==> src/rtl/io_pkg.sv <==
// Shared constants for the UART/CPU byte buffer:
// status bit positions, TX FSM states and the default FIFO depth.
package io_pkg;

   localparam int IO_ERR_RX_OVF  = 0;
   localparam int IO_ERR_FRAME   = 1;
   localparam int IO_ERR_RX_FULL = 2;
   localparam int IO_ERR_TX_FULL = 3;

   localparam int IO_DEPTH_LOG2 = 4;

   typedef enum logic [1:0] {
      TX_IDLE = 2'd0,
      TX_HOLD = 2'd1,
      TX_WAIT = 2'd2
   } tx_state_e;

endpackage

==> src/rtl/io_buffer_if.sv <==
// CPU-side IO port: io_in/io_out valid/ready channels plus status.
// master = CPU, slave = io_buffer.
interface io_buffer_if;

   logic [7:0] io_in_data;
   logic       io_in_vld;
   logic       io_in_rdy;
   logic [7:0] io_out_data;
   logic       io_out_vld;
   logic       io_out_rdy;
   logic [4:0] io_err;
   logic       err_clr;

   modport master (
      input  io_in_data, io_in_vld,
      output io_in_rdy,
      output io_out_data, io_out_vld,
      input  io_out_rdy,
      input  io_err,
      output err_clr
   );

   modport slave (
      output io_in_data, io_in_vld,
      input  io_in_rdy,
      input  io_out_data, io_out_vld,
      output io_out_rdy,
      output io_err,
      input  err_clr
   );

endinterface

==> src/rtl/sync_fifo.sv <==
// First-word-fall-through byte FIFO with asynchronous reset.
// A push into a full FIFO is accepted only when a pop happens on the same edge.
module sync_fifo #(
   parameter int DEPTH_LOG2 = 4
) (
   input  logic                clk,
   input  logic                rst,
   input  logic                push,
   input  logic                pop,
   input  logic [7:0]          wdata,
   output logic [7:0]          rdata,
   output logic                full,
   output logic                empty,
   output logic [DEPTH_LOG2:0] count
);

   localparam int DEPTH = 1 << DEPTH_LOG2;
   localparam logic [DEPTH_LOG2:0]   FULL_CNT = (DEPTH_LOG2 + 1)'(DEPTH);
   localparam logic [DEPTH_LOG2:0]   CNT_ONE  = (DEPTH_LOG2 + 1)'(1);
   localparam logic [DEPTH_LOG2-1:0] PTR_ONE  = DEPTH_LOG2'(1);

   logic [7:0]            mem [DEPTH];
   logic [DEPTH_LOG2-1:0] wr_ptr;
   logic [DEPTH_LOG2-1:0] rd_ptr;
   logic                  do_push;
   logic                  do_pop;

   assign full    = (count == FULL_CNT);
   assign empty   = (count == '0);
   assign rdata   = mem[rd_ptr];
   assign do_pop  = pop & ~empty;
   assign do_push = push & (~full | do_pop);

   always_ff @(posedge clk or posedge rst) begin
      if (rst) begin
         for (int i = 0; i < DEPTH; i++) mem[i] <= '0;
         wr_ptr <= '0;
         rd_ptr <= '0;
         count  <= '0;
      end else begin
         if (do_push) begin
            mem[wr_ptr] <= wdata;
            wr_ptr      <= wr_ptr + PTR_ONE;
         end
         if (do_pop) rd_ptr <= rd_ptr + PTR_ONE;
         if (do_push && !do_pop) count <= count + CNT_ONE;
         else if (do_pop && !do_push) count <= count - CNT_ONE;
      end
   end

endmodule

==> src/rtl/io_buffer.sv <==
// Byte buffer between UART and CPU IO port: RX FIFO to io_in,
// io_out to TX FIFO drained into the UART by a three-state FSM.
module io_buffer
   import io_pkg::*;
#(
   parameter int DEPTH_LOG2 = IO_DEPTH_LOG2
) (
   input  logic       clk,
   input  logic       rst,
   input  logic [7:0] rx_data,
   input  logic       rx_valid,
   input  logic       rx_frame_err,
   output logic [7:0] tx_data,
   output logic       tx_start,
   input  logic       tx_busy,
   io_buffer_if.slave cpu
);

   localparam logic [DEPTH_LOG2:0] FULL_CNT =
      (DEPTH_LOG2 + 1)'(1 << DEPTH_LOG2);

   logic [7:0]          rx_head, tx_head;
   logic                rx_full, rx_empty;
   logic                tx_full, tx_empty;
   logic [DEPTH_LOG2:0] rx_count, tx_count;
   logic                rx_pop, rx_ovf;
   logic                tx_push, tx_pop;
   logic                start_nxt;
   logic [1:0]          err_q;
   logic [4:0]          err_w;
   tx_state_e           state, state_nxt;

   assign rx_pop  = cpu.io_in_rdy & ~rx_empty;
   assign rx_ovf  = rx_valid & rx_full & ~rx_pop;
   assign tx_push = cpu.io_out_vld & ~tx_full;

   sync_fifo #(.DEPTH_LOG2(DEPTH_LOG2)) u_rx (
      .clk(clk), .rst(rst),
      .push(rx_valid), .pop(rx_pop),
      .wdata(rx_data), .rdata(rx_head),
      .full(rx_full), .empty(rx_empty), .count(rx_count)
   );

   sync_fifo #(.DEPTH_LOG2(DEPTH_LOG2)) u_tx (
      .clk(clk), .rst(rst),
      .push(tx_push), .pop(tx_pop),
      .wdata(cpu.io_out_data), .rdata(tx_head),
      .full(tx_full), .empty(tx_empty), .count(tx_count)
   );

   assign cpu.io_in_data = rx_head;
   assign cpu.io_in_vld  = ~rx_empty;
   assign cpu.io_out_rdy = ~tx_full;

   // HOLD ignores tx_busy: the UART raises busy one cycle after tx_start
   always_comb begin
      state_nxt = state;
      tx_pop    = 1'b0;
      start_nxt = 1'b0;
      unique case (state)
         TX_IDLE: if (!tx_empty && !tx_busy) begin
            tx_pop    = 1'b1;
            start_nxt = 1'b1;
            state_nxt = TX_HOLD;
         end
         TX_HOLD: state_nxt = TX_WAIT;
         TX_WAIT: if (!tx_busy) state_nxt = TX_IDLE;
         default: state_nxt = TX_IDLE;
      endcase
   end

   always_ff @(posedge clk or posedge rst) begin
      if (rst) begin
         state    <= TX_IDLE;
         tx_start <= 1'b0;
         tx_data  <= '0;
      end else begin
         state    <= state_nxt;
         tx_start <= start_nxt;
         if (tx_pop) tx_data <= tx_head;
      end
   end

   // a new error event wins over a coincident clear
   always_ff @(posedge clk or posedge rst) begin
      if (rst) begin
         err_q <= '0;
      end else begin
         if (rx_ovf) err_q[0] <= 1'b1;
         else if (cpu.err_clr) err_q[0] <= 1'b0;
         if (rx_frame_err) err_q[1] <= 1'b1;
         else if (cpu.err_clr) err_q[1] <= 1'b0;
      end
   end

   always_comb begin
      err_w                 = '0;
      err_w[IO_ERR_RX_OVF]  = err_q[0];
      err_w[IO_ERR_FRAME]   = err_q[1];
      err_w[IO_ERR_RX_FULL] = (rx_count == FULL_CNT);
      err_w[IO_ERR_TX_FULL] = (tx_count == FULL_CNT);
   end

   assign cpu.io_err = err_w;

endmodule

==> src/flat_wrapper.sv <==
// flat-port wrapper written by rule: the top's interface ports become plain ports
module io_buffer_flat import io_pkg::*;
#(
   parameter int DEPTH_LOG2 = IO_DEPTH_LOG2
)
  (clk, rst, rx_data, rx_valid, rx_frame_err, tx_data, tx_start, tx_busy, cpu_io_in_data, cpu_io_in_vld, cpu_io_in_rdy, cpu_io_out_data, cpu_io_out_vld, cpu_io_out_rdy, cpu_io_err, cpu_err_clr);
  io_buffer_if cpu_i ();
  input  logic clk;
  input  logic rst;
  input  logic [7:0] rx_data;
  input  logic rx_valid;
  input  logic rx_frame_err;
  output logic [7:0] tx_data;
  output logic tx_start;
  input  logic tx_busy;
  output wire logic [$bits(cpu_i.io_in_data)-1:0] cpu_io_in_data;
  output wire logic [$bits(cpu_i.io_in_vld)-1:0] cpu_io_in_vld;
  input wire logic [$bits(cpu_i.io_in_rdy)-1:0] cpu_io_in_rdy;
  input wire logic [$bits(cpu_i.io_out_data)-1:0] cpu_io_out_data;
  input wire logic [$bits(cpu_i.io_out_vld)-1:0] cpu_io_out_vld;
  output wire logic [$bits(cpu_i.io_out_rdy)-1:0] cpu_io_out_rdy;
  output wire logic [$bits(cpu_i.io_err)-1:0] cpu_io_err;
  input wire logic [$bits(cpu_i.err_clr)-1:0] cpu_err_clr;
  assign cpu_io_in_data = cpu_i.io_in_data;
  assign cpu_io_in_vld = cpu_i.io_in_vld;
  assign cpu_i.io_in_rdy = cpu_io_in_rdy;
  assign cpu_i.io_out_data = cpu_io_out_data;
  assign cpu_i.io_out_vld = cpu_io_out_vld;
  assign cpu_io_out_rdy = cpu_i.io_out_rdy;
  assign cpu_io_err = cpu_i.io_err;
  assign cpu_i.err_clr = cpu_err_clr;
  io_buffer #(.DEPTH_LOG2(DEPTH_LOG2)) u_core (.clk(clk), .rst(rst), .rx_data(rx_data), .rx_valid(rx_valid), .rx_frame_err(rx_frame_err), .tx_data(tx_data), .tx_start(tx_start), .tx_busy(tx_busy), .cpu(cpu_i));
endmodule
==> config.mk <==
export PLATFORM = ihp-sg13g2
export DESIGN_NAME = io_buffer_flat
export DESIGN_NICKNAME = d
export VERILOG_FILES = /design/src/rtl/io_pkg.sv /design/src/rtl/io_buffer_if.sv /design/src/rtl/sync_fifo.sv /design/src/rtl/io_buffer.sv /design/src/flat_wrapper.sv
export SDC_FILE = /design/constraint.sdc
export NUM_CORES = 1
export LEC_CHECK = 0
export BUFFER_PORTS_ARGS = -buffer_cell sg13g2_buf_2
export CAP_MARGIN = 5
export CORE_MARGIN = 20
export CORE_UTILIZATION = 65
export DETAILED_ROUTE_END_ITERATION = 16
export PLACE_DENSITY = 0.87
export REMOVE_ABC_BUFFERS = 1
export SLEW_MARGIN = 20
export SYNTH_ARGS = -nofsm -noshare
export SYNTH_HDL_FRONTEND = slang
export SYNTH_SLANG_ARGS = --single-unit
==> constraint.sdc <==
create_clock -name clk -period 8.6 [get_ports clk]
set_clock_uncertainty 0.05 [all_clocks]
set_input_delay 0.43 -clock clk [delete_from_list [all_inputs] [get_ports clk]]
set_output_delay 0.43 -clock clk [all_outputs]
set_load 0.02 [all_outputs]
==> impl_results.md <==
* Synth Instances at 927
* N_taps at 0
* RSZ-0062 raised after global routing: false
* Hold WC Path Type: input port to flop
* Num Clock Sinks at 295
* Clock Latency Late Sink at approximately 0.30 ns
* Clock slew seen by the registers of the worst setup and hold paths at 0.02 ns
* Vias at 7835
* Row cnt at 51
* Hold buffers post-CTS at 0
* Metal4 Use GR at 0.2437%
* CP required at 8.12 ns
* DRT antenna net count at 0
* Via density at 7.607
* Initial antenna violation count at 0
* Pin count of the biggest net entering global routing at 9
* DRT Pass-1 Iters at 4
* Die H at 236.3 um
* Core Area at 37750 um^2
* Maxcap violations at 0
* Overall Global Routing Usage at under 10%
* WHS at 0.2386 ns
* Leakage Power at 903.1 nW
* Maximum fanout along the worst path at 8
* Tightest Pin Transition at 1.053 ns
* Fin crit share at 28.91%
* Max-fanout violation count at 0
* PortBufs at 46
* Startpoint types: flop
* DP Wirelength at 28.26 mm
* Setup Crit Path Kind: flop to output pin
* Starting Density at 66.33%
* Routing usage on Metal3 at between 10 and 15%
* Post-CTS resize count at 0
* DRT Wirelength at 40.81 mm
* Ant. Diodes at 0
* Nets at 1052
* Die width at 236.3 um
* # Post-CTS Setup Buffers at 0
* Syn avg cell area at 27.01 um^2
* Yosys cell types at 36
* CP Capture Type: output pin
* Slew Limit Fails at 0
* Wire per inst at 39.62 um
* Routability Congestion at 0.4789
* Vias in the first global route at between 8000 and 9000
* Seq cells post-synth at 295
* Root Buffer: buf_8
* VDD IR max at 2.886 mV
* Layer with the highest usage: Metal2
* Area grow syn2layout at 9.021%
* Maximum clock path buffer count at 3
* First-pass GRT wire length at 63.25 mm
* Syn Std Cell Area at between 20000 and 30000 um^2
* CTS tree: built
* Metal2 Usage GRT at between 20% and 30%
* Minimum clock period at 2.486 ns
* Ys Warns at 1
* Total CTS buffers at 46
* Post-synthesis sequential area ratio at 57.71%
* Peak Freq at 0.4023 GHz
* Share of layout cells above drive strength 1 at 10.10%
* Synth Flop Type: dfrbpq_1
* Initial drt markers at 372
* P per Cell Area at 208.2 nW/um^2
* Critical Path AT at between 2 and 2.5 ns
* Setup TNS at 0 ns
* Final Hold Vio Count at 0
* Overflow after GRT at 0
* Rel. slew slack at 58.00%
* Remaining routing DRC violations at 0
* Status: completed
* CTS H-Tree Depth at 3
* Setup violations, final at 0
* Die area at 55830 um^2
* Io pins at 48
## Yosys cell counts (2+ instances only)
library cell / number / area [um^2]
nand2b_1: 4 / 36.29
mux2_1: 270 / 4899
nor4_1: 6 / 65.32
nand2_1: 25 / 181.4
dfrbpq_1: 295 / 14450
and4_1: 4 / 58.06
a21oi_1: 6 / 54.43
inv_1: 14 / 76.20
nor2_1: 13 / 94.35
mux4_1: 76 / 2896
nand4_1: 6 / 65.32
a21o_1: 5 / 63.50
buf_1: 67 / 486.3
nor3_1: 8 / 72.58
and2_1: 7 / 63.50
xor2_1: 3 / 43.55
buf_2: 20 / 181.4
a221oi_1: 3 / 43.55
nor2b_1: 14 / 127.0
a21oi_2: 5 / 72.58
nand3_1: 15 / 136.1
xnor2_1: 20 / 290.3
buf_8: 4 / 94.35
buf_4: 14 / 203.2
a22oi_1: 2 / 21.70
o21ai_1: 11 / 99.79
## registers in the layout, summed over array words and instances, names as in the netlist
register	flops
u_core.u_rx.mem	128
u_core.u_tx.mem	128
u_core.tx_data	8
u_core.u_rx.count	5
u_core.u_tx.count	5
u_core.u_rx.rd_ptr	4
u_core.u_rx.wr_ptr	4
u_core.u_tx.rd_ptr	4
u_core.u_tx.wr_ptr	4
u_core.err_q	2
u_core.state	2
u_core.tx_start	1
## worst max-delay path: stages, from the launching register on
cell	delay (ns)
dfrbpq_1	0.24
buf_1	0.31
buf_1	0.42
mux4_1	0.32
nor2b_1	0.09
a21oi_1	0.11
o21ai_1	0.09
buf_2	0.12
## path summary, 6_finish.rpt
path | endpoint | depth (start not counted) | start | slack, ns
max in group asynchronous | u_core.u_rx.mem[66] | 7 | rst | 6.87
min in group asynchronous | u_core.state[1] | 2 | rst | 0.47
min reg2reg | u_core.state[1] | 1 | u_core.state[0] | 0.26
max | cpu_io_in_data[4] | 7 | u_core.u_rx.rd_ptr[0] | 6.11
max reg2reg | u_core.u_tx.mem[101] | 4 | u_core.u_tx.count[0] | 6.62
min | u_core.err_q[1] | 2 | rx_frame_err | 0.24
## area by class of cell
cell class                      instances  area (um^2)
Fill cell                            1333        10450
Inverter                               15        83.46
Tie cell                                1        7.258
Sequential cell                       295        14450
Multi-Input combinational cell        510         9488
Timing Repair Buffer                  159         1237
Clock buffer                           49         2027
Clock inverter                          1        5.443
## cells by family (layout without fill, tap and decap cells)
| logic type | count (synthesis) | count (layout) | share of synthesized area [%] |
|---|---|---|---|
| multiplexers | 346 | 346 | 31.13 |
| flip-flops | 295 | 295 | 57.71 |
| buffers and inverters | 121 | 224 | 4.369 |
| AND/OR/NAND/NOR | 109 | 109 | 4.007 |
| AO/OA/AOI/OAI | 32 | 32 | 1.420 |
| XOR/XNOR | 23 | 23 | 1.333 |
| other | 1 | 1 | 0.02898 |
## where the power goes
group	internal (mW)	total, mW	switching (mW)
clock	0.750	1.14	0.391
sequential	2.78	3.06	0.286
combinational	0.920	1.48	0.557
## placed cells by master (no fill, tap or decap), drive strengths merged, types with 5 or more instances in the layout
| cell | Yosys | routed |
|---|---|---|
| nor2 | 13 | 13 |
| buf | 106 | 208 |
| a21o | 5 | 5 |
| nor2b | 14 | 14 |
| o21ai | 11 | 11 |
| and4 | 5 | 5 |
| inv | 15 | 16 |
| nand3 | 15 | 15 |
| a21oi | 11 | 11 |
| nor4 | 7 | 7 |
| xnor2 | 20 | 20 |
| nor3 | 8 | 8 |
| dfrbpq | 295 | 295 |
| mux2 | 270 | 270 |
| and2 | 7 | 7 |
| nand2 | 25 | 25 |
| nand4 | 6 | 6 |
| mux4 | 76 | 76 |
## per-stage QoR
step | utilization [%] | cells | instance area (um^2) | power [mW] | setup WS (ns)
after floorplan | - | 821 | 24030 | 4.203 | 2.936
after global placement | 66.93 | 980 | 25270 | 4.463 | 6.525
after detailed placement | 66.93 | 980 | 25270 | 4.520 | 6.469
after CTS | 72.31 | 1030 | 27300 | 5.685 | 6.102
after global routing | 72.31 | 1030 | 27300 | 5.884 | 5.998
final | 72.31 | 1030 | 27300 | 5.683 | 6.114
## layer usage
metal	routed length (um)	vias to the layer above
Metal5	0	-
Metal2	23090	3799
Metal1	-	3890
Metal4	929	0
Metal3	16780	146
(Power assumes the default switching activity.)
